This design was run with modified .lib files in place of the original ASAP7 PDK's. Gate delays, capacitances and power were changed (see the excerpt below), so these are not the results of the original ASAP7. The PDK's .lef, .gds and wire RC files are unchanged.

==> config.mk <==
export PLATFORM = asap7
export DESIGN_NAME = stream_turbo_encode
export DESIGN_NICKNAME = d
export VERILOG_FILES = /design/src/rtl/stream_turbo_encode.sv
export SDC_FILE = /design/constraint.sdc
export NUM_CORES = 1
export LEC_CHECK = 0
export ABC_AREA = 1
export BC_NLDM_LIB_FILES = /design/modified/asap7sc7p5t_AO_RVT_FF_nldm_211120.lib /design/modified/asap7sc7p5t_INVBUF_RVT_FF_nldm_220122.lib /design/modified/asap7sc7p5t_OA_RVT_FF_nldm_211120.lib /design/modified/asap7sc7p5t_SIMPLE_RVT_FF_nldm_211120.lib /design/modified/asap7sc7p5t_SEQ_RVT_FF_nldm_220123.lib
export BUFFER_PORTS_ARGS = -buffer_cell BUFx2_ASAP7_75t_R
export CORE_AREA = 1 1 7.9 8.1
export CORNER = BC
export CTS_CLUSTER_DIAMETER = 5
export DETAILED_ROUTE_END_ITERATION = 8
export DIE_AREA = 0 0 8.9 9.1
export GPL_TIMING_DRIVEN = 0
export PLACE_DENSITY = 0.67
export SLEW_MARGIN = 20
export SYNTH_ARGS = -nofsm -noshare
export SYNTH_HDL_FRONTEND = slang
export SYNTH_SLANG_ARGS = --single-unit
==> constraint.sdc <==
# times in ps, capacitances in fF
create_clock -name clk -period 516 [get_ports clk]
set_clock_uncertainty 5 [all_clocks]
set_input_delay 154.8 -clock clk [delete_from_list [all_inputs] [get_ports clk]]
set_output_delay 154.8 -clock clk [all_outputs]
set_load 1 [all_outputs]
==> src/rtl/stream_turbo_encode.sv <==
// ---------------------------------------------------------------------------
// stream_turbo_encode
//
// Streaming rate-1/3 turbo encoder. One information bit is accepted per cycle
// until a frame of N bits is buffered. The encoder then emits N data symbols
// followed by TAIL_BITS termination symbols. Each symbol is a triple:
//   y0 = systematic bit, y1 = parity of RSC1 (natural order),
//   y2 = parity of RSC2 (prime-interleaved order, pi(k) = k*P mod N).
// Both constituent codes are 4-state RSC, feedback 7, feedforward 5.
//
// Optional feature macro: STREAM_TURBO_ENCODE_BPSK_EN
//   When defined, each output bit is mapped to IEEE-754 single precision
//   (0 -> +1.0, 1 -> -1.0) and OW = BITS. Otherwise OW = 1 (raw code bits).
//
// Ports:
//   clk        clock
//   rst_n      asynchronous active-low reset
//   in_valid   information bit offered
//   in_ready   encoder can accept a bit (high only while filling)
//   x          information bit
//   out_valid  y0/y1/y2 hold a valid symbol triple
//   out_last   final tail symbol of a frame
//   y0,y1,y2   systematic / RSC1 parity / RSC2 parity, OW bits each
// ---------------------------------------------------------------------------
module stream_turbo_encode #(
    parameter int N         = 8,
    parameter int P         = 3,
    parameter int TAIL_BITS = 2,
    parameter int BITS      = 32,
`ifdef STREAM_TURBO_ENCODE_BPSK_EN
    localparam int OW       = BITS
`else
    localparam int OW       = 1
`endif
) (
    input  logic          clk,
    input  logic          rst_n,
    input  logic          in_valid,
    output logic          in_ready,
    input  logic          x,
    output logic          out_valid,
    output logic          out_last,
    output logic [OW-1:0] y0,
    output logic [OW-1:0] y1,
    output logic [OW-1:0] y2
);

    localparam int         CW    = $clog2(N);
    localparam logic [CW:0] PSTEP = (CW+1)'(P % N);
    localparam logic [CW:0] NMOD  = (CW+1)'(N);

    if (TAIL_BITS != 2 || N < 2 || (P % N) == 0 || BITS < 1) begin : g_bad_params
        $error("stream_turbo_encode: unsupported parameter set");
    end

    typedef enum logic [1:0] {
        FILL,
        EMIT,
        TAIL
    } state_t;

    state_t          state_q, state_d;
    logic [CW-1:0]   cnt_q, cnt_d;
    logic [CW-1:0]   pi_q, pi_d;
    logic [1:0]      rsc1_q, rsc1_d;
    logic [1:0]      rsc2_q, rsc2_d;
    logic [N-1:0]    frame_buf;

    logic            accept;
    logic            produce;
    logic            sym_last;
    logic            u1, u2;
    logic [2:0]      step1, step2;

    // One RSC trellis step. Returns {parity, next_state}.
    function automatic logic [2:0] rsc_step(input logic [1:0] s, input logic u);
        logic a;
        a = u ^ s[1] ^ s[0];
        return {a ^ s[0], a, s[1]};
    endfunction

    // Incremental interleaver address: (cur + P) mod N without a multiplier.
    function automatic logic [CW-1:0] pi_step(input logic [CW-1:0] cur);
        logic [CW:0] sum;
        sum = {1'b0, cur} + PSTEP;
        if (sum >= NMOD) begin
            sum = sum - NMOD;
        end
        return sum[CW-1:0];
    endfunction

    function automatic logic [OW-1:0] map_sym(input logic b);
`ifdef STREAM_TURBO_ENCODE_BPSK_EN
        return b ? OW'(32'hBF80_0000) : OW'(32'h3F80_0000);
`else
        return b;
`endif
    endfunction

    // The last tail symbol is still on the outputs during the first FILL
    // cycle, so in_ready waits for out_valid to fall.
    assign in_ready = (state_q == FILL) && !out_valid;
    assign accept   = in_valid && in_ready;

    // Symbols are computed one cycle ahead of display: the N-th accept edge
    // already registers symbol 0, so cnt holds the index of the next symbol
    // to produce while in EMIT/TAIL.
    always_comb begin
        state_d  = state_q;
        cnt_d    = cnt_q;
        pi_d     = pi_q;
        produce  = 1'b0;
        sym_last = 1'b0;
        u1       = 1'b0;
        u2       = 1'b0;

        unique case (state_q)
            FILL: begin
                if (accept) begin
                    if (cnt_q == CW'(N-1)) begin
                        // bit 0 was written earlier and pi(0) = 0
                        produce = 1'b1;
                        u1      = frame_buf[0];
                        u2      = frame_buf[0];
                        state_d = EMIT;
                        cnt_d   = CW'(1);
                        pi_d    = pi_step('0);
                    end else begin
                        cnt_d = cnt_q + 1'b1;
                    end
                end
            end
            EMIT: begin
                produce = 1'b1;
                u1      = frame_buf[cnt_q];
                u2      = frame_buf[pi_q];
                if (cnt_q == CW'(N-1)) begin
                    state_d = TAIL;
                    cnt_d   = '0;
                    pi_d    = '0;
                end else begin
                    cnt_d = cnt_q + 1'b1;
                    pi_d  = pi_step(pi_q);
                end
            end
            TAIL: begin
                // Termination input forces the feedback node to zero.
                produce = 1'b1;
                u1      = rsc1_q[1] ^ rsc1_q[0];
                u2      = rsc2_q[1] ^ rsc2_q[0];
                if (cnt_q == CW'(TAIL_BITS-1)) begin
                    sym_last = 1'b1;
                    state_d  = FILL;
                    cnt_d    = '0;
                end else begin
                    cnt_d = cnt_q + 1'b1;
                end
            end
            default: begin
                state_d = FILL;
                cnt_d   = '0;
                pi_d    = '0;
            end
        endcase

        step1  = rsc_step(rsc1_q, u1);
        step2  = rsc_step(rsc2_q, u2);
        rsc1_d = produce ? step1[1:0] : rsc1_q;
        rsc2_d = produce ? step2[1:0] : rsc2_q;
        if (sym_last) begin
            rsc1_d = '0;
            rsc2_d = '0;
        end
    end

    always_ff @(posedge clk or negedge rst_n) begin
        if (!rst_n) begin
            state_q   <= FILL;
            cnt_q     <= '0;
            pi_q      <= '0;
            rsc1_q    <= '0;
            rsc2_q    <= '0;
            out_valid <= 1'b0;
            out_last  <= 1'b0;
            y0        <= '0;
            y1        <= '0;
            y2        <= '0;
        end else begin
            state_q   <= state_d;
            cnt_q     <= cnt_d;
            pi_q      <= pi_d;
            rsc1_q    <= rsc1_d;
            rsc2_q    <= rsc2_d;
            out_valid <= produce;
            out_last  <= sym_last;
            if (produce) begin
                y0 <= map_sym(u1);
                y1 <= map_sym(step1[2]);
                y2 <= map_sym(step2[2]);
            end
        end
    end

    // Frame storage carries data only; after reset cnt restarts at 0, so
    // stale contents are simply overwritten by the next frame.
    always_ff @(posedge clk) begin
        if (accept) begin
            frame_buf[cnt_q] <= x;
        end
    end

endmodule

==> asap7_excerpts/config.mk <==
# Excerpt of asap7/config.mk
# A value set with ?= is a default, which the design's own settings replace.
export DONT_USE_CELLS          = *x1p*_ASAP7* *xp*_ASAP7*
export DONT_USE_CELLS          += SDF* ICG*
export MIN_ROUTING_LAYER       ?= M2
export MIN_CLK_ROUTING_LAYER   ?= M4
export MAX_ROUTING_LAYER       ?= M7
==> asap7_excerpts/tech.lef <==
# Excerpt of asap7/lef/asap7_tech_1x_201209.lef
LAYER M2
  TYPE ROUTING ;
  DIRECTION HORIZONTAL ;
  WIDTH 0.018 ;
  PITCH 0.045 0.036 ;
END M2
LAYER M3
  TYPE ROUTING ;
  DIRECTION VERTICAL ;
  PITCH 0.036 ;
  WIDTH 0.018 ;
END M3
LAYER M4
  TYPE ROUTING ;
  DIRECTION HORIZONTAL ;
  PITCH 0.048 ;
  WIDTH 0.024 ;
END M4
LAYER M5
  TYPE ROUTING ;
  DIRECTION VERTICAL ;
  PITCH 0.048 ;
  WIDTH 0.024 ;
END M5
LAYER M6
  TYPE ROUTING ;
  DIRECTION HORIZONTAL ;
  PITCH 0.064 ;
  WIDTH 0.032 ;
END M6
LAYER M7
  TYPE ROUTING ;
  DIRECTION VERTICAL ;
  PITCH 0.064 ;
  WIDTH 0.032 ;
  TYPE ROUTING ;
  DIRECTION VERTICAL ;
END M7
# Excerpt of asap7/lef/asap7sc7p5t_28_R_1x_220121a.lef
SITE asap7sc7p5t
  CLASS CORE ;
  SIZE 0.054 BY 0.270 ;
END asap7sc7p5t
==> asap7_excerpts/setRC.tcl <==
# Excerpt of asap7/setRC.tcl
# Resistance in kohm and capacitance in fF, per um of wire. Final timing uses extracted values instead.
set_layer_rc -layer M2 -resistance 4.62311E-02 -capacitance 1.84542E-01
set_layer_rc -layer M3 -resistance 3.63251E-02 -capacitance 1.53955E-01
set_layer_rc -layer M4 -resistance 2.03083E-02 -capacitance 1.89434E-01
set_layer_rc -layer M5 -resistance 1.93005E-02 -capacitance 1.71593E-01
set_layer_rc -layer M6 -resistance 1.18619E-02 -capacitance 1.76146E-01
set_layer_rc -layer M7 -resistance 1.25311E-02 -capacitance 1.47030E-01
set_wire_rc -signal -resistance 3.23151E-02 -capacitance 1.73323E-01
set_wire_rc -clock -resistance 5.13971E-02 -capacitance 1.44549E-01
==> asap7_excerpts/modified/cells.lib <==
/* modified .lib: these are not the original PDK's values */
/* Excerpt of the modified library that the flow read. Cells: for some kinds of gate, the type with
   the most instances after synthesis of the first run. Some cells of the worst setup path after
   synthesis of the first run are included. Some of that path's arcs have their delay table, with
   only the index points near the path's slews and loads. Further tables are examples, with their
   first few index points only. Units and nominal conditions, the same in each file, are given once.
   Other cells, attributes and tables are omitted. */
/* /design/modified/asap7sc7p5t_AO_RVT_FF_nldm_211120.lib (modified) */
library (asap7sc7p5t_AO_RVT_FF_nldm_211120) {
  delay_model : table_lookup;
  capacitive_load_unit (1,ff);
  leakage_power_unit : "1pW";
  time_unit : "1ps";
  voltage_unit : "1V";
  nom_voltage : 0.77;
  lu_table_template (delay_template_7x7_x1) {
    variable_1 : input_net_transition;
    variable_2 : total_output_net_capacitance;
  }
  power_lut_template (power_template_7x7_x1) {
    variable_1 : input_transition_time;
    variable_2 : total_output_net_capacitance;
  }
  cell (AO21x1_ASAP7_75t_R) {
    area : 0.08748;
    leakage_power () {
      value : 74.6337;
    }
    pin (Y) {
      direction : output;
      function : "(A1 * A2) + (B)";
      internal_power () {
        related_pin : "B";
        when : "(!A1 * !A2)";
        rise_power (power_template_7x7_x1) {
          index_1 ("5, 10, 20");
          index_2 ("0.72, 1.44, 2.88");
          values ( \
            "0.16816, 0.176071, 0.182932", \
            "0.160086, 0.166595, 0.173696", \
            "0.155358, 0.161259, 0.168758" \
          );
        }
      }
    }
    pin (A1) {
      direction : input;
      capacitance : 0.725409;
      rise_capacitance : 0.725409;
      fall_capacitance : 0.715568;
    }
    pin (A2) {
      direction : input;
      capacitance : 0.741982;
      rise_capacitance : 0.741982;
      fall_capacitance : 0.741781;
    }
    pin (B) {
      direction : input;
      capacitance : 0.742322;
      rise_capacitance : 0.733377;
      fall_capacitance : 0.742322;
    }
  }
  cell (AOI21x1_ASAP7_75t_R) {
    area : 0.11664;
    pin (Y) {
      direction : output;
      function : "(!A1 * !B) + (!A2 * !B)";
      timing () {
        related_pin : "A2";
        timing_sense : negative_unate;
        timing_type : combinational;
        cell_rise (delay_template_7x7_x1) {
          index_1 ("5, 10");
          index_2 ("0.72, 1.44");
          values ( \
            "6.7426, 8.39977", \
            "7.81016, 9.48989" \
          );
        }
      }
    }
    pin (A1) {
      direction : input;
      capacitance : 1.45055;
      rise_capacitance : 1.43124;
      fall_capacitance : 1.45055;
    }
    pin (A2) {
      direction : input;
      capacitance : 1.27503;
      rise_capacitance : 1.27394;
      fall_capacitance : 1.27503;
    }
    pin (B) {
      direction : input;
      capacitance : 1.4527;
      rise_capacitance : 1.4527;
      fall_capacitance : 1.44978;
    }
  }
}
/* /design/modified/asap7sc7p5t_INVBUF_RVT_FF_nldm_220122.lib (modified) */
library (asap7sc7p5t_INVBUF_RVT_FF_nldm_211120) {
  lu_table_template (delay_template_7x7_x1) {
    variable_1 : input_net_transition;
    variable_2 : total_output_net_capacitance;
  }
  cell (BUFx6f_ASAP7_75t_R) {
    area : 0.1458;
    leakage_power () {
      value : 219.181;
    }
    pin (Y) {
      direction : output;
      function : "A";
      timing () {
        related_pin : "A";
        timing_sense : positive_unate;
        timing_type : combinational;
        cell_fall (delay_template_7x7_x1) {
          index_1 ("5, 10, 20");
          index_2 ("5.76, 11.52");
          values ( \
            "20.87, 25.1729", \
            "23.525, 27.8597", \
            "28.393, 32.6482" \
          );
        }
      }
    }
    pin (A) {
      direction : input;
      capacitance : 1.58646;
      rise_capacitance : 1.58646;
      fall_capacitance : 1.58225;
    }
  }
  cell (INVx1_ASAP7_75t_R) {
    area : 0.04374;
    leakage_power () {
      value : 35.8778;
    }
    pin (Y) {
      direction : output;
      function : "!A";
      timing () {
        related_pin : "A";
        timing_sense : negative_unate;
        timing_type : combinational;
        cell_rise (delay_template_7x7_x1) {
          index_1 ("5, 10");
          index_2 ("0.72, 1.44, 2.88");
          values ( \
            "8.03097, 11.0846, 17.0642", \
            "10.3164, 13.685, 19.6376" \
          );
        }
      }
    }
    pin (A) {
      direction : input;
      capacitance : 0.64953;
      rise_capacitance : 0.649494;
      fall_capacitance : 0.64953;
    }
  }
}
/* /design/modified/asap7sc7p5t_OA_RVT_FF_nldm_211120.lib (modified) */
library (asap7sc7p5t_OA_RVT_FF_nldm_211120) {
  lu_table_template (delay_template_7x7_x1) {
    variable_1 : input_net_transition;
    variable_2 : total_output_net_capacitance;
  }
  cell (OAI21x1_ASAP7_75t_R) {
    area : 0.11664;
    leakage_power () {
      value : 108.974;
    }
    pin (Y) {
      direction : output;
      function : "(!A1 * !A2) + (!B)";
      timing () {
        related_pin : "A1";
        timing_sense : negative_unate;
        timing_type : combinational;
        cell_rise (delay_template_7x7_x1) {
          index_1 ("5, 10");
          index_2 ("0.72, 1.44");
          values ( \
            "7.92906, 9.92164", \
            "9.4947, 11.456" \
          );
        }
      }
    }
    pin (A1) {
      direction : input;
      capacitance : 1.14007;
      rise_capacitance : 1.14007;
      fall_capacitance : 1.12693;
    }
    pin (A2) {
      direction : input;
      capacitance : 0.992606;
      rise_capacitance : 0.991401;
      fall_capacitance : 0.992606;
    }
    pin (B) {
      direction : input;
      capacitance : 1.26858;
      rise_capacitance : 1.26801;
      fall_capacitance : 1.26858;
    }
  }
}
/* /design/modified/asap7sc7p5t_SIMPLE_RVT_FF_nldm_211120.lib (modified) */
library (asap7sc7p5t_SIMPLE_RVT_FF_nldm_250407) {
  lu_table_template (delay_template_7x7) {
    variable_1 : input_net_transition;
    variable_2 : total_output_net_capacitance;
  }
  power_lut_template (power_template_7x7) {
    variable_1 : input_transition_time;
    variable_2 : total_output_net_capacitance;
  }
  cell (AND2x2_ASAP7_75t_R) {
    area : 0.08748;
    cell_leakage_power : 103.27;
    leakage_power () {
      value : 103.27;
    }
    pin (Y) {
      direction : output;
      function : "(A * B)";
    }
    pin (A) {
      direction : input;
      capacitance : 0.588148;
      rise_capacitance : 0.588148;
      fall_capacitance : 0.576405;
    }
    pin (B) {
      direction : input;
      capacitance : 0.600091;
      rise_capacitance : 0.599185;
      fall_capacitance : 0.600091;
    }
  }
  cell (AND2x4_ASAP7_75t_R) {
    area : 0.1458;
    pin (Y) {
      direction : output;
      function : "(A * B)";
      timing () {
        related_pin : "A";
        timing_sense : positive_unate;
        timing_type : combinational;
        cell_fall (delay_template_7x7) {
          index_1 ("5, 10, 20, 40");
          index_2 ("2.88, 5.76, 11.52, 23.04");
          values ( \
            "11.8457, 13.6975, 16.8654, 22.6485", \
            "13.2554, 15.1077, 18.2774, 24.0707", \
            "15.9972, 17.8479, 21.0209, 26.8118", \
            "20.2396, 22.1751, 25.4141, 31.2575" \
          );
        }
      }
    }
    pin (A) {
      direction : input;
      capacitance : 1.17342;
      rise_capacitance : 1.17342;
      fall_capacitance : 1.14991;
    }
    pin (B) {
      direction : input;
      capacitance : 1.13079;
      rise_capacitance : 1.12878;
      fall_capacitance : 1.13079;
    }
  }
  cell (AND4x2_ASAP7_75t_R) {
    area : 0.11664;
    pin (Y) {
      direction : output;
      function : "(A * B * C * D)";
      timing () {
        related_pin : "C";
        timing_sense : positive_unate;
        timing_type : combinational;
        cell_fall (delay_template_7x7) {
          index_1 ("5, 10, 20");
          index_2 ("1.44, 2.88");
          values ( \
            "10.9797, 12.7569", \
            "12.404, 14.1823", \
            "15.0704, 16.8477" \
          );
        }
      }
    }
    pin (A) {
      direction : input;
      capacitance : 0.683122;
      rise_capacitance : 0.681999;
      fall_capacitance : 0.683122;
    }
    pin (B) {
      direction : input;
      capacitance : 0.638188;
      rise_capacitance : 0.638188;
      fall_capacitance : 0.626825;
    }
    pin (C) {
      direction : input;
      capacitance : 0.635822;
      rise_capacitance : 0.635822;
      fall_capacitance : 0.62409;
    }
    pin (D) {
      direction : input;
      capacitance : 0.654262;
      rise_capacitance : 0.654262;
      fall_capacitance : 0.641546;
    }
  }
  cell (NAND2x1_ASAP7_75t_R) {
    area : 0.08748;
    cell_leakage_power : 55.4973;
    leakage_power () {
      value : 55.4973;
    }
    pin (Y) {
      direction : output;
      function : "(!A) + (!B)";
      timing () {
        related_pin : "A";
        timing_sense : negative_unate;
        timing_type : combinational;
        cell_rise (delay_template_7x7) {
          index_1 ("5, 10, 20");
          index_2 ("0.72, 1.44, 2.88");
          values ( \
            "10.2365, 12.8795, 18.0171", \
            "12.4001, 15.0588, 20.2314", \
            "16.2285, 19.392, 24.7685" \
          );
        }
      }
    }
    pin (A) {
      direction : input;
      capacitance : 1.3703;
      rise_capacitance : 1.3703;
      fall_capacitance : 1.32754;
    }
    pin (B) {
      direction : input;
      capacitance : 1.3723;
      rise_capacitance : 1.37025;
      fall_capacitance : 1.3723;
    }
  }
  cell (NOR2x1_ASAP7_75t_R) {
    area : 0.08748;
    cell_leakage_power : 38.992;
    leakage_power () {
      value : 38.992;
    }
    pin (Y) {
      direction : output;
      function : "(!A * !B)";
      timing () {
        related_pin : "A";
        timing_sense : negative_unate;
        timing_type : combinational;
        cell_rise (delay_template_7x7) {
          index_1 ("5, 10, 20");
          index_2 ("0.72, 1.44");
          values ( \
            "8.78647, 11.2328", \
            "10.3647, 12.8891", \
            "12.398, 15.4077" \
          );
        }
      }
      internal_power () {
        related_pin : "B";
        rise_power (power_template_7x7) {
          index_1 ("5, 10");
          index_2 ("0.72, 1.44");
          values ( \
            "0.670194, 0.685682", \
            "0.652973, 0.665818" \
          );
        }
      }
    }
    pin (A) {
      direction : input;
      capacitance : 1.15481;
      rise_capacitance : 1.11592;
      fall_capacitance : 1.15481;
    }
    pin (B) {
      direction : input;
      capacitance : 1.17044;
      rise_capacitance : 1.17044;
      fall_capacitance : 1.16836;
    }
  }
  cell (TIEHIx1_ASAP7_75t_R) {
    area : 0.04374;
    cell_leakage_power : 1.02052;
    leakage_power () {
      value : 1.02052;
    }
    pin (H) {
      direction : output;
      function : "1";
    }
  }
  cell (XOR2x2_ASAP7_75t_R) {
    area : 0.16038;
    cell_leakage_power : 116.713;
    leakage_power () {
      value : 116.713;
    }
    pin (Y) {
      direction : output;
      function : "(A * !B) + (!A * B)";
      timing () {
        related_pin : "A";
        timing_sense : non_unate;
        timing_type : combinational;
        cell_rise (delay_template_7x7) {
          index_1 ("5, 10");
          index_2 ("1.44, 2.88");
          values ( \
            "26.7568, 29.7514", \
            "28.4565, 31.4558" \
          );
        }
      }
    }
    pin (A) {
      direction : input;
      capacitance : 0.826536;
      rise_capacitance : 0.762537;
      fall_capacitance : 0.826536;
    }
    pin (B) {
      direction : input;
      capacitance : 0.897844;
      rise_capacitance : 0.897844;
      fall_capacitance : 0.892416;
    }
  }
}
/* /design/modified/asap7sc7p5t_SEQ_RVT_FF_nldm_220123.lib (modified) */
library (asap7sc7p5t_SEQ_RVT_FF_nldm_220123) {
  lu_table_template (delay_template_7x7) {
    variable_1 : input_net_transition;
    variable_2 : total_output_net_capacitance;
  }
  power_lut_template (passive_power_template_7x1) {
    variable_1 : input_transition_time;
  }
  cell (DFFASRHQNx1_ASAP7_75t_R) {
    area : 0.37908;
    leakage_power () {
      value : 125.843;
    }
    pin (QN) {
      direction : output;
      function : "IQN";
      timing () {
        related_pin : "CLK";
        timing_sense : non_unate;
        timing_type : rising_edge;
        cell_rise (delay_template_7x7) {
          index_1 ("5, 10, 20");
          index_2 ("0.72, 1.44");
          values ( \
            "47.6576, 52.2138", \
            "49.6121, 54.1813", \
            "53.1052, 57.6749" \
          );
        }
      }
    }
    pin (CLK) {
      direction : input;
      capacitance : 0.598751;
      rise_capacitance : 0.598751;
      fall_capacitance : 0.59852;
      internal_power () {
        when : "(!D * !RESETN * !SETN * !QN)";
        rise_power (passive_power_template_7x1) {
          index_1 ("5, 10, 20");
          values ( \
            "0.34788, 0.342846, 0.337971" \
          );
        }
      }
    }
    pin (D) {
      direction : input;
      capacitance : 0.741881;
      rise_capacitance : 0.741881;
      fall_capacitance : 0.738408;
    }
    pin (RESETN) {
      direction : input;
      capacitance : 0.955462;
      rise_capacitance : 0.955462;
      fall_capacitance : 0.952361;
    }
    pin (SETN) {
      direction : input;
      capacitance : 1.38571;
      rise_capacitance : 1.38291;
      fall_capacitance : 1.38571;
    }
    ff (IQN,IQNN) {
      clear : "!SETN";
      clocked_on : "CLK";
      next_state : "!D";
      preset : "!RESETN";
    }
  }
}
# results with the modified .lib
; Yosys cells after proc, flatten, opt, wreduce, memory -nomap -nowiden
; Cells that the tools add are included.
[op_classes]
n_addsub = 3
n_lt_le_gt_ge = 4
eq_ne = 8
n_mux = 35
bitwise = 9
reduce_logical = 9
[ops]
columns = cell, n
row1 = $mux 3, 8
row2 = $pmux 3 s3, 2
row3 = $mux 2, 8
row4 = $mux 1, 9
row5 = $bwmux 8, 1
row6 = $lt 3x4->1 const B, 2
row7 = $xor 1x1->1, 8
row8 = $bmux 1 s3, 2
row9 = $ne 2x2->1 const B, 3
row10 = $pmux 1 s3, 2
row11 = $pmux 2 s3, 1
row12 = $add 3x2->4 const B, 1
row13 = $ge 4x4->1 const B, 1
row14 = $reduce_and 4->1, 1
row15 = $add 3x1->3 const B, 1
row16 = $demux 1 s3, 1
row17 = $eq 3x1->1 const B, 1
row18 = $eq 3x3->1 const B, 1
row19 = $ge 3x1->1 const B, 1
row20 = $logic_and 1x1->1, 3
row21 = $reduce_and 3->1, 1
row22 = $sub 3x1->3 const B, 1
row23 = $eq 2x1->1 const B, 1
row24 = $eq 2x2->1 const B, 1
row25 = other kinds (7), 7
[word_totals]
register_bits = 25
wordCells = 79

; Logic depth before layout (Yosys ltp)
; Gate-level depths: netlist of the first run.
[depth]
word_depth = 9
depth_mapped = 8

; Least setup slack after synthesis of the first run
; No wires, ideal clock.
[synth_timing]
path_kind = in2reg
start = input in_valid
end = register rsc1_q[1]
t_arrival_ps = 284.1
setup_slack_ps = 207.5
cell_stages = 8
path_cell_list = AND4x2 BUFx6f AND2x4 AO21x2 BUFx12f AND2x4 AO21x1 AOI21x1
[synth_rtl]
columns = item, line_no
row1 = from (decl), 38  ; input logic in_valid,
row2 = $logic_and 1x1->1, 103  ; assign accept = in_valid && in_ready;
row3 = $mux 1, 119  ; if (accept) begin
row4 = $pmux 1 s2, 117  ; unique case (state_q)
row5 = via produce, 70  ; logic produce;
row6 = $reduce_bool 2->1 (no line), -
row7 = to (signal assigned), 192  ; rsc1_q <= rsc1_d;
row8 = to (decl), 65  ; logic [1:0] rsc1_q, rsc1_d;
; The timed path passes the listed nets, and every way through them passes these cells. The select of a mux whose other input is x is not followed.
; A chain may end at the register's enable or synchronous reset.

; Worst setup path in the final report of the first run
[layout_timing]
start = register state_q[0]
end = output in_ready
[layout_between]
elab_chain_len = 2
[layout_rtl]
columns = item, line_no
row1 = from (decl), 62  ; state_t state_q, state_d;
row2 = from (signal assigned), 189  ; state_q <= state_d;
row3 = $logic_not 2->1, 102  ; assign in_ready = (state_q == FILL) && !out_valid;
row4 = $logic_and 1x1->1, 102
row5 = to (decl), 39  ; output logic in_ready,
; Every way passes these cells.

; Use of the excerpt's cells after synthesis of the first run
[synth_cell_usage]
columns = cell, n, total_area_um2
row1 = AO21x1, 24, 2.100
row2 = INVx1, 22, 0.962
row3 = NOR2x1, 21, 1.837
row4 = AND2x2, 19, 1.662
row5 = DFFASRHQNx1, 17, 6.444
row6 = AOI21x1, 11, 1.283
row7 = OAI21x1, 10, 1.166
row8 = XOR2x2, 3, 0.481
row9 = AND2x4, 2, 0.292
row10 = BUFx6f, 2, 0.292
row11 = NAND2x1, 2, 0.175
row12 = AND4x2, 1, 0.117
row13 = TIEHIx1, 1, 0.044
row14 = other types (16), 36, 5.628
row15 = all cells, 171, 22.482

; Slew, load and delay along the worst setup path after synthesis of the first run
; No wires, ideal clock.
[synth_launch]
path_kind = in2reg
input_arrival_ps = 154.8
[synth_arcs]
columns = cell, arc, edge_in_out, input_transition_ps, load_cap_fF, cell_delay_ps, out_arrival_ps
row1 = AND4x2, C->Y, fall->fall, 0.0, 1.58, 9.7, 164.5
row2 = BUFx6f, A->Y, fall->fall, 7.0, 6.52, 22.5, 187.0
row3 = AND2x4, A->Y, fall->fall, 14.0, 6.05, 16.4, 203.4
row4 = AO21x2, B->Y, fall->fall, 9.1, 3.74, 20.3, 223.7
row5 = BUFx12f, A->Y, fall->fall, 12.2, 10.32, 25.0, 248.7
row6 = AND2x4, A->Y, fall->fall, 13.9, 0.74, 12.9, 261.6
row7 = AO21x1, B->Y, fall->fall, 4.1, 1.28, 14.7, 276.3
row8 = AOI21x1, A2->Y, fall->rise, 9.7, 0.74, 7.8, 284.1
[synth_path_end]
t_arrival_ps = 284.1
required_ps = 491.6
setup_slack_ps = 207.5

# results with the modified .lib
==> impl_metrics.py, run 1 <==
metrics = {
    "power": {
        "ir_drop_v": 0.00360,
        "power.density_nw_per_um2": 25000,
        "finalPower_uw": 641,
        "p_leak_uw": 0.0120,
    },
    "cts": {
        "cts_inserted_buffers": 3,
        "clkTransAtPathRegs_ps": 57,
        "cts_tree": "done",
        "postCtsSetupBuffers": 0,
        "clock_sinks": 25,
        "clkLatencyLatePin_ps": 64,
        "cts_hold_buf": 0,
        "h-tree-depth": 1,
        "cts_resized": 0,
        "clockBufferDepth": 2,
        "cts.root.buffer_cell": "BUFx2",
    },
    "floorplan": {
        "die_h_um": 9.10,
        "row_count": 26,
        "boundaryPins": 10,
        "core_um2": 48.1,
        "fp.dieW_um": 8.90,
        "design.die.area_um2": 81.0,
        "start_util_pct": 46.7,
    },
    "routing": {
        "wl_m4_um": 22,
        "route.detailed.drc": 0,
        "wl_m3_um": 194,
        "via_per_inst": 5.78,
        "ant_nets": 0,
        "drt-initial-drc-count": 17,
        "routed_wl_um": 369,
        "vias": 1457,
        "dr.pass1.iters": 3,
        "wl_per_cell_um": 1.46,
        "wirelength_m2_um": 148,
    },
    "sta": {
        "min_period_over_period_pct": 68.6,
        "rsz0062_at_grt": "no",
        "drv_slew": 0,
        "max_slew_margin_pct": 69.4,
        "fin_ws_ps": 162,
        "finalHoldViolCount": 0,
        "timing.fmax_mhz": 2820,
        "tns_ps": 0,
        "setup_viol": 0,
        "worst_slew_pin_slew_ps": 97.9,
        "period_minus_slack_ps": 354,
    },
    "worst_setup_path": {
        "required_ps": 356,
        "crit_family": "flip-flops",
        "cp_slowest_stage_delay_ps": 91,
        "critical-path-slowest-cell": "DFFASRHQNx1",
        "reg2reg_slack_ps": 251,
        "cp.arrival_ps": 194,
        "reg2reg_from": "cnt_q[0]",
        "worst-path-max-fanout": 8,
        "cp_cell_sequence": "AND3x1 -> BUFx2",
        "reg2regPathDepth": 7,
        "endpoint_kind": "primary output",
        "r2r-end": "rsc2_q[1]",
        "cp.buffers_inverters": 1,
        "start_kind": "flip-flop",
        "crit_type": "flip-flop to primary output",
    },
    "logic_synthesis": {
        "yosysSeqAreaShare_pct": 39.0,
        "synthCells": 171,
        "async_flop_share_pct": 68.0,
        "yosys_warnings": 1,
        "synth_fa_ha_area_share_pct": 0,
        "synth_most_common_cell": "AO21x1",
        "netlist_area_um2": 22.5,
        "synth_xor_area_share_pct": 3.57,
        "synth-simple-area-share_pct": 22.1,
        "synth-compound-area-share_pct": 27.0,
        "synth_cell_types": 29,
        "synth_common_cells": "24 x AO21x1, 22 x INVx1, 21 x NOR2x1, 19 x AND2x2, 17 x DFFASRHQNx1",
        "synthFlopType": "DFFASRHQNx1",
        "yosysTopAreaCell": "DFFASRHQNx1",
        "synth_seq_cells": 25,
        "synth.avg_cell_area_um2": 0.131,
        "synth_top_area_share_pct": 28.7,
        "synth_area_leaders": "DFFASRHQNx1 29%, DFFHQNx1 10%, AO21x1 9.3%",
        "synth_comb_area_leader": "compound AO/OA/AOI/OAI gates",
    },
    "global_routing": {
        "grt_pass1_vias": 1446,
        "grt_max_degree": 18,
        "top_usage_layer": "M3",
        "gr-usage-m3_pct": 13.7,
        "grt-ovfl-total": 0,
        "grt_pass1_wl_um": 642,
        "use_m2_pct": 13.7,
        "grt_use_total_pct": 6.25,
        "m4_usage_pct": 1.23,
    },
    "cells_and_area": {
        "nFillCells": 270,
        "drive_gt1_share_pct": 27.5,
        "post-route-util_pct": 53.3,
        "syn2layout_area_growth_pct": 14.1,
        "nNetsFinal": 205,
        "finalNonFillerCells": 252,
        "num_antenna_cells": 0,
    },
    "flow_run": {
        "drv_cap": 0,
    },
    "placed_design": {
        "dp_hpwl_um": 292,
        "place_congestion": 0.518,
        "port_buffers": 9,
        "place_inst": 248,
        "place_ws_ps": 179,
    },
    "hold_path": {
        "hold_depth": 1,
        "min_from": "pi_q[2]",
        "worst_hold_path.endpoint": "pi_q[2]",
        "hp-class": "flip-flop to flip-flop",
    },
    "outcome": {
        "status": "finished, final reports clean",
    },
}
==> report_power, final <==
| group | leakage, uW | total, uW | switching (uW) | internal, uW |
|---|---|---|---|---|
| logic | 0.00976 | 408 | 176 | 232 |
| registers | 0.00211 | 195 | 56.1 | 139 |
| clock network | 0.000163 | 38.4 | 26.6 | 11.8 |
==> routing by layer <==
| layer | up-vias | part of all wire (%) |
|---|---|---|
| M7 | - | 0 |
| M6 | 0 | 0 |
| M5 | 0 | 1.4 |
| M4 | 5 | 6.0 |
| M3 | 45 | 53 |
| M2 | 806 | 40 |
| M1 | 601 | - |
==> logic make-up after synthesis <==
| kind of cell | count (synthesis) |
|---|---|
| DFF | 25 |
| and+or+nand+nor | 55 |
| other | 1 |
| buffers and inverters | 29 |
| xor gates and xnor gates | 5 |
| AOI/OAI and AO/OA | 56 |
==> cell usage in the layout (no fill, tap or decap) <==
cell          n
AO21x1       24
INVx1        22
NOR2x1       21
AND2x2       19
DFFASRHQNx1  17
TIEHIx1      17
BUFx2        12
AOI21x1      11
OAI21x1      10
AND3x1        9
DFFHQNx1      8
XOR2x2        3
BUFx6f        2
INVx2         2
AND2x4        2
OA211x2       2
AOI22x1       2
NAND2x1       2
XNOR2x2       2
OA22x2        2
INVx4         1
AND4x2        1
INVx5         1
AND3x2        1
AO21x2        1
BUFx12f       1
OA21x2        1
AO31x2        1
OAI22x1       1
AO32x1        1
INVx3         1
==> metrics by stage <==
| stage | hold WS, ps | cell area, um2 |
|---|---|---|
| final | 56.7 | 25.6 |
| after global routing | 58.9 | 25.6 |
| after CTS | 56.9 | 25.6 |
| after detailed placement | 55.4 | 25.4 |
| after global placement | 55.1 | 25.4 |
| after floorplan | 51.8 | 23.2 |
==> worst max path at each step <==
stage	start	endpoint	slack [ps]	cells past startpoint
after floorplan	in_valid	rsc1_q[1]	208	8
after global placement	in_valid	rsc1_q[1]	180	9
after detailed placement	in_valid	rsc1_q[1]	179	9
after CTS	state_q[0]	in_ready	160	2
after global routing	state_q[0]	in_ready	154	2
final	state_q[0]	in_ready	162	2
==> cell type report <==
cell class	count	area, um2	share of cell area (%)
Clock buffer	3	0.219	0.853
Sequential cell	25	8.78	34.2
Multi-Input combinational cell	116	11.8	46.2
Tie cell	17	0.744	2.90
Clock inverter	1	0.0729	0.284
Timing Repair Buffer	9	0.656	2.56
Inverter	26	1.27	4.95
Tap cell	52	1.52	5.91
Buffer	3	0.554	2.16
==> sequential cells by signal, indices dropped and copies added, names as in the netlist <==
signal,flops
cnt_q,3
out_valid,1
frame_buf,8
out_last,1
pi_q,3
y1,1
y2,1
rsc2_q,2
rsc1_q,2
y0,1
state_q,2
Power figures use the tool's default switching activity.
==> run 2, diff against run 1 <==
--- a/config.mk
+++ b/config.mk
@@ -5,16 +5,16 @@
 export SDC_FILE = /design/constraint.sdc
 export NUM_CORES = 1
 export LEC_CHECK = 0
-export ABC_AREA = 1
+export ABC_AREA = 0
 export BC_NLDM_LIB_FILES = /design/modified/asap7sc7p5t_AO_RVT_FF_nldm_211120.lib /design/modified/asap7sc7p5t_INVBUF_RVT_FF_nldm_220122.lib /design/modified/asap7sc7p5t_OA_RVT_FF_nldm_211120.lib /design/modified/asap7sc7p5t_SIMPLE_RVT_FF_nldm_211120.lib /design/modified/asap7sc7p5t_SEQ_RVT_FF_nldm_220123.lib
 export BUFFER_PORTS_ARGS = -buffer_cell BUFx2_ASAP7_75t_R
-export CORE_AREA = 1 1 7.9 8.1
+export CORE_AREA = 1 1 7.8 8
 export CORNER = BC
 export CTS_CLUSTER_DIAMETER = 5
 export DETAILED_ROUTE_END_ITERATION = 8
-export DIE_AREA = 0 0 8.9 9.1
+export DIE_AREA = 0 0 8.8 9
 export GPL_TIMING_DRIVEN = 0
-export PLACE_DENSITY = 0.67
+export PLACE_DENSITY = 0.69
 export SLEW_MARGIN = 20
 export SYNTH_ARGS = -nofsm -noshare
 export SYNTH_HDL_FRONTEND = slang
==> constraint.sdc (replaced) <==
# times in ps, capacitances in fF
create_clock -name clk -period 330 [get_ports clk]
set_clock_uncertainty 5 [all_clocks]
set_input_delay 99 -clock clk [delete_from_list [all_inputs] [get_ports clk]]
set_output_delay 99 -clock clk [all_outputs]
set_load 1 [all_outputs]
# results with the modified .lib
==> run 2 against run 1 <==
Against the previous run: count of clock-buffer cells in the layout is the same; critical path depth grew 1; die area shrank 2.2%; critical path type unchanged; largest cell class unchanged.
==> impl_metrics.py, run 2 <==
metrics = {
    "outcome": {
        "status": "finished, final reports clean",
    },
    "worst_setup_path": {
        "cp_cell_sequence": "BUFx6f -> AND3x1 -> BUFx2",
        "endpoint_kind": "primary output",
        "cp_slowest_stage_delay_ps": 67,
        "reg2reg_from": "cnt_q[0]",
        "critical-path-slowest-cell": "DFFASRHQNx1",
        "worst-path-max-fanout": 10,
        "cp.arrival_ps": 198,
        "reg2reg_slack_ps": 33,
        "start_kind": "flip-flop",
        "reg2regPathDepth": 7,
        "crit_type": "flip-flop to primary output",
        "required_ps": 226,
        "r2r-end": "rsc2_q[1]",
    },
    "placed_design": {
        "port_buffers": 9,
        "place_congestion": 0.518,
        "place_ws_ps": 26.2,
        "dp_hpwl_um": 291,
        "place_inst": 240,
    },
    "logic_synthesis": {
        "synth_seq_cells": 25,
        "yosysSeqAreaShare_pct": 39.2,
        "yosys_warnings": 1,
        "synth.avg_cell_area_um2": 0.136,
        "synth_most_common_cell": "INVx1",
        "synth_common_cells": "21 x INVx1, 17 x AO21x1, 17 x DFFASRHQNx1, 14 x AND3x1, 12 x NAND2x1",
        "synth_top_area_share_pct": 28.8,
        "synth_area_leaders": "DFFASRHQNx1 29%, DFFHQNx1 10%, AO21x1 6.6%",
        "async_flop_share_pct": 68.0,
        "synthFlopType": "DFFASRHQNx1",
        "netlist_area_um2": 22.4,
        "synth_cell_types": 35,
        "synthCells": 165,
        "yosysTopAreaCell": "DFFASRHQNx1",
    },
    "cells_and_area": {
        "final_common_cell": "INVx1",
        "finalNonFillerCells": 244,
        "num_antenna_cells": 0,
        "seqCellArea_um2": 8.78,
        "nFillCells": 265,
        "top_register": "frame_buf",
        "drive_gt1_share_pct": 28.9,
        "largest_register_ff_count": 8,
        "multi_input_area_um2": 11.8,
        "syn2layout_area_growth_pct": 13.9,
        "reg_top3": "frame_buf x8, cnt_q x3, pi_q x3",
        "nNetsFinal": 199,
        "final_cell_mix": "21 x INVx1, 17 x AO21x1, 17 x DFFASRHQNx1, 17 x TIEHIx1, 14 x AND3x1",
    },
    "power": {
        "internal_power_uw": 520,
        "ir_drop_v": 0.00535,
        "p_leak_uw": 0.0122,
        "p_sw_share_pct": 38.8,
        "power_frac_clock_pct": 7.1,
        "p_sw_uw": 329,
        "power.density_nw_per_um2": 33300,
        "seq_power_share_pct": 32.0,
        "combPwrFrac_pct": 60.9,
    },
    "sta": {
        "setup_viol": 0,
        "worst_slew_pin_slew_ps": 100,
        "timing.fmax_mhz": 3310,
        "rsz0062_at_grt": "no",
        "hold_ws_ps": 34.2,
        "finalHoldViolCount": 0,
        "max_slew_margin_pct": 68.7,
        "min_period_over_period_pct": 91.6,
        "period_minus_slack_ps": 302,
        "fin_ws_ps": 27.8,
        "tns_ps": 0,
        "drv_slew": 0,
    },
    "routing": {
        "via_per_inst": 6.15,
        "drt-initial-drc-count": 16,
        "dr.pass1.iters": 2,
        "wl_per_cell_um": 1.52,
        "routed_wl_um": 372,
        "route.detailed.drc": 0,
        "vias": 1501,
        "ant_nets": 0,
    },
    "floorplan": {
        "row_count": 25,
        "core_um2": 45.6,
        "die_h_um": 9,
        "boundaryPins": 10,
        "fp.dieW_um": 8.80,
        "design.die.area_um2": 79.2,
        "start_util_pct": 49.1,
    },
    "global_routing": {
        "grt_pass1_wl_um": 624,
        "grt_max_degree": 18,
        "grt_use_total_pct": 6.25,
        "grt_pass1_vias": 1431,
        "grt-ovfl-total": 0,
    },
    "flow_run": {
        "drv_cap": 0,
    },
    "cts": {
        "clkLatencyLatePin_ps": 65,
        "cts.root.buffer_cell": "BUFx2",
        "postCtsSetupBuffers": 0,
        "cts_hold_buf": 0,
        "cts_resized": 0,
        "clkTransAtPathRegs_ps": 57,
        "cts_tree": "done",
        "cts_inserted_buffers": 3,
        "clockBufferDepth": 2,
        "clock_sinks": 25,
        "h-tree-depth": 1,
    },
    "hold_path": {
        "hp-class": "input pin to async pin",
    },
}
[run 2: cell count changes in the layout (fill, tap and decap cells not counted), moves of 5 or more]
cell,before,now
AND2x2,19,11
AND3x1,9,14
AO21x1,24,17
AOI21x1,11,3
NAND2x1,2,12
NOR2x1,21,7
OR3x1,0,7
[run 2: critical path, delay by kind of cell (launching register included)]
family / cells / cell delay (ps)
flops: 1 / 67
simple gates: 1 / 13
buf+inv: 2 / 53
[run 2: through the flow]
step / total power (uW) / util, % / cell area, um2
2_1_floorplan: 736 / - / 23.1
3_3_place_gp: 786 / 55.3 / 25.2
3_5_place_dp: 792 / 55.3 / 25.2
4_1_cts: 851 / 55.9 / 25.5
5_1_grt: 875 / 55.9 / 25.5
6_report: 849 / 55.9 / 25.5
[run 2: power by group through the flow]
| stage | clock [uW] | sequential (uW) | combinational (uW) |
|---|---|---|---|
| after floorplan | 0 | 267 | 470 |
| after global placement | 0 | 274 | 512 |
| after detailed placement | 0 | 275 | 517 |
| after CTS | 60.3 | 272 | 519 |
| after global routing | 63.0 | 276 | 537 |
| final | 59.9 | 272 | 517 |
[run 2: layout make-up]
type / count / share of cell area, %
multi-input cells: 111 / 46.2
flip-flops and latches: 25 / 34.4
well taps: 50 / 5.72
inverters: 23 / 4.41
tie cells: 17 / 2.92
plain buffers: 5 / 2.63
repair buffers: 9 / 2.57
clock buffers: 3 / 0.858
clock inverters: 1 / 0.286
[run 2: worst max path at each step]
stage | start | to | slack [ps] | cells past startpoint
global placement | in_valid | y1 | 28 | 8
floorplan | cnt_q[2] | y1 | 55 | 6
finish | state_q[0] | in_ready | 28 | 3
detailed placement | in_valid | rsc2_q[1] | 26 | 8
global route | state_q[0] | in_ready | 22 | 3
CTS | state_q[0] | in_ready | 27 | 3
[run 2: routing by layer]
layer,part of all wire (%),global-route usage [%],wire [um],vias up
M7,0,0,0,-
M1,-,-,-,597
M3,54,14.2,200,41
M4,4.3,1.35,16,9
M6,0,0,0,0
M5,1.6,1.74,6,0
M2,40,12.8,147,854
[run 2: cells by family (layout without fill, tap and decap cells)]
group / count (synthesis) / count (layout) / synth area share, %
xor gates and xnor gates: 6 / 6 / 4.36
AOI/OAI and AO/OA: 44 / 44 / 22.2
and+or+nand+nor: 61 / 61 / 26.0
other: 1 / 17 / 0.195
DFF: 25 / 25 / 39.2
buffers and inverters: 28 / 41 / 8.01
==> run 3, diff against run 2 <==
--- a/config.mk
+++ b/config.mk
@@ -8,13 +8,13 @@
 export ABC_AREA = 0
 export BC_NLDM_LIB_FILES = /design/modified/asap7sc7p5t_AO_RVT_FF_nldm_211120.lib /design/modified/asap7sc7p5t_INVBUF_RVT_FF_nldm_220122.lib /design/modified/asap7sc7p5t_OA_RVT_FF_nldm_211120.lib /design/modified/asap7sc7p5t_SIMPLE_RVT_FF_nldm_211120.lib /design/modified/asap7sc7p5t_SEQ_RVT_FF_nldm_220123.lib
 export BUFFER_PORTS_ARGS = -buffer_cell BUFx2_ASAP7_75t_R
-export CORE_AREA = 1 1 7.8 8
+export CORE_AREA = 1 1 7.3 7.5
 export CORNER = BC
 export CTS_CLUSTER_DIAMETER = 5
 export DETAILED_ROUTE_END_ITERATION = 8
-export DIE_AREA = 0 0 8.8 9
+export DIE_AREA = 0 0 8.3 8.5
 export GPL_TIMING_DRIVEN = 0
-export PLACE_DENSITY = 0.69
+export PLACE_DENSITY = 0.78
 export SLEW_MARGIN = 20
 export SYNTH_ARGS = -nofsm -noshare
 export SYNTH_HDL_FRONTEND = slang
# results with the modified .lib
==> run 3 against run 2 <==
Against the previous run: combinational power hardly changed; sequential share of layout area is 0.16 points higher; total power hardly changed; hold slack better by 0.29 ps; critical path depth stayed put; highest routed layer unchanged; sequential power hardly changed; final cell count is 1.6% lower; wire length is 2.2% lower.
==> impl_metrics.py, run 3 (synthesis gave the netlist of run 2 again) <==
metrics = {
    "routing": {
        "via_per_inst": 6.17,
        "drt-initial-drc-count": 28,
        "wl_m3_um": 197,
        "wirelength_m2_um": 133,
        "dr.pass1.iters": 3,
        "vias": 1481,
        "wl_per_cell_um": 1.52,
        "ant_nets": 0,
        "wl_m4_um": 26,
        "routed_wl_um": 364,
        "route.detailed.drc": 0,
    },
    "floorplan": {
        "design.die.area_um2": 70.6,
        "row_count": 23,
        "start_util_pct": 57.5,
        "fp.dieW_um": 8.30,
        "boundaryPins": 10,
        "core_um2": 38.9,
        "die_h_um": 8.50,
    },
    "sta": {
        "tns_ps": 0,
        "timing.fmax_mhz": 3320,
        "setup_viol": 0,
        "rsz0062_at_grt": "no",
        "period_minus_slack_ps": 301,
        "max_slew_margin_pct": 69.0,
        "min_period_over_period_pct": 91.2,
        "drv_slew": 0,
        "worst_slew_pin_slew_ps": 99.1,
        "finalHoldViolCount": 0,
    },
    "cts": {
        "cts_resized": 0,
        "cts_tree": "done",
        "cts_hold_buf": 0,
        "cts.root.buffer_cell": "BUFx2",
        "h-tree-depth": 1,
        "clkTransAtPathRegs_ps": 57,
        "cts_inserted_buffers": 3,
        "postCtsSetupBuffers": 0,
        "clock_sinks": 25,
        "clockBufferDepth": 2,
        "clkLatencyLatePin_ps": 64,
    },
    "hold_path": {
        "hp-class": "input pin to async pin",
    },
    "cells_and_area": {
        "largest_register_ff_count": 8,
        "top_register": "frame_buf",
        "reg_top3": "frame_buf x8, cnt_q x3, pi_q x3",
        "final_cell_mix": "21 x INVx1, 17 x AO21x1, 17 x DFFASRHQNx1, 17 x TIEHIx1, 14 x AND3x1",
        "finalNonFillerCells": 240,
        "syn2layout_area_growth_pct": 13.4,
        "nNetsFinal": 199,
        "num_antenna_cells": 0,
        "drive_gt1_share_pct": 28.9,
        "final_common_cell": "INVx1",
        "nFillCells": 210,
        "seqCellArea_um2": 8.78,
        "multi_input_area_um2": 11.8,
        "fin_area_um2": 25.4,
    },
    "power": {
        "ir_drop_v": 0.00825,
        "power.density_nw_per_um2": 33400,
        "p_leak_uw": 0.0122,
    },
    "placed_design": {
        "dp_hpwl_um": 286,
        "port_buffers": 9,
        "place_inst": 236,
        "place_congestion": 0.490,
        "placed_area_um2": 25.1,
    },
    "worst_setup_path": {
        "r2r-end": "rsc2_q[1]",
        "reg2reg_from": "cnt_q[0]",
        "cp.arrival_ps": 197,
        "endpoint_kind": "primary output",
        "required_ps": 226,
        "reg2reg_slack_ps": 33,
        "crit_type": "flip-flop to primary output",
        "start_kind": "flip-flop",
        "reg2regPathDepth": 7,
        "worst-path-max-fanout": 10,
    },
    "global_routing": {
        "grt_max_degree": 18,
        "grt_use_total_pct": 6.92,
        "grt-ovfl-total": 0,
        "grt_pass1_vias": 1404,
        "grt_pass1_wl_um": 607,
    },
    "flow_run": {
        "drv_cap": 0,
    },
    "outcome": {
        "status": "finished, final reports clean",
    },
}
## run 3: worst max-delay path by stage
stage | start | to | slack [ps]
floorplan | cnt_q[2] | y1 | 55
global placement | in_valid | y1 | 29
detailed placement | in_valid | y1 | 26
CTS | state_q[0] | in_ready | 28
global route | state_q[0] | in_ready | 23
finish | state_q[0] | in_ready | 29
## run 3: final cells by class
type	instances	share of cell area, %
Buffer	5	2.64
Clock buffer	3	0.862
Clock inverter	1	0.287
Inverter	23	4.43
Multi-Input combinational cell	111	46.4
Sequential cell	25	34.6
Tap cell	46	5.29
Tie cell	17	2.93
Timing Repair Buffer	9	2.59
## run 3: where the power goes
group	switching [uW]	internal, uW
registers	61.1	210
clock network	41.3	18.4
logic	226	291
## run 3: critical path, cell delays in order, from the launching register on
cell	delay, ps
DFFASRHQNx1	66
BUFx6f	29
AND3x1	16
BUFx2	21
## run 3: through the flow
stage          total power [uW]  worst slack, ps  hold WS [ps]  util, %
6_report                    848             28.9          34.5     65.2
5_1_grt                     876             22.6          33.5     65.2
4_1_cts                     851             27.9          34.6     65.2
3_5_place_dp                792             26.2          47.5     64.5
3_3_place_gp                785             28.6          47.2     64.5
2_1_floorplan               736             54.6          44.9        -
## run 3: per-layer routing
| layer | vias to the layer above | part of all wire [%] | track usage, % |
|---|---|---|---|
| M6 | 0 | 0 | 0 |
| M2 | 820 | 37 | 13.8 |
| M7 | - | 0 | 0 |
| M4 | 7 | 7.1 | 1.61 |
| M3 | 58 | 54 | 15.8 |
| M5 | 0 | 1.9 | 2.18 |
| M1 | 596 | - | - |
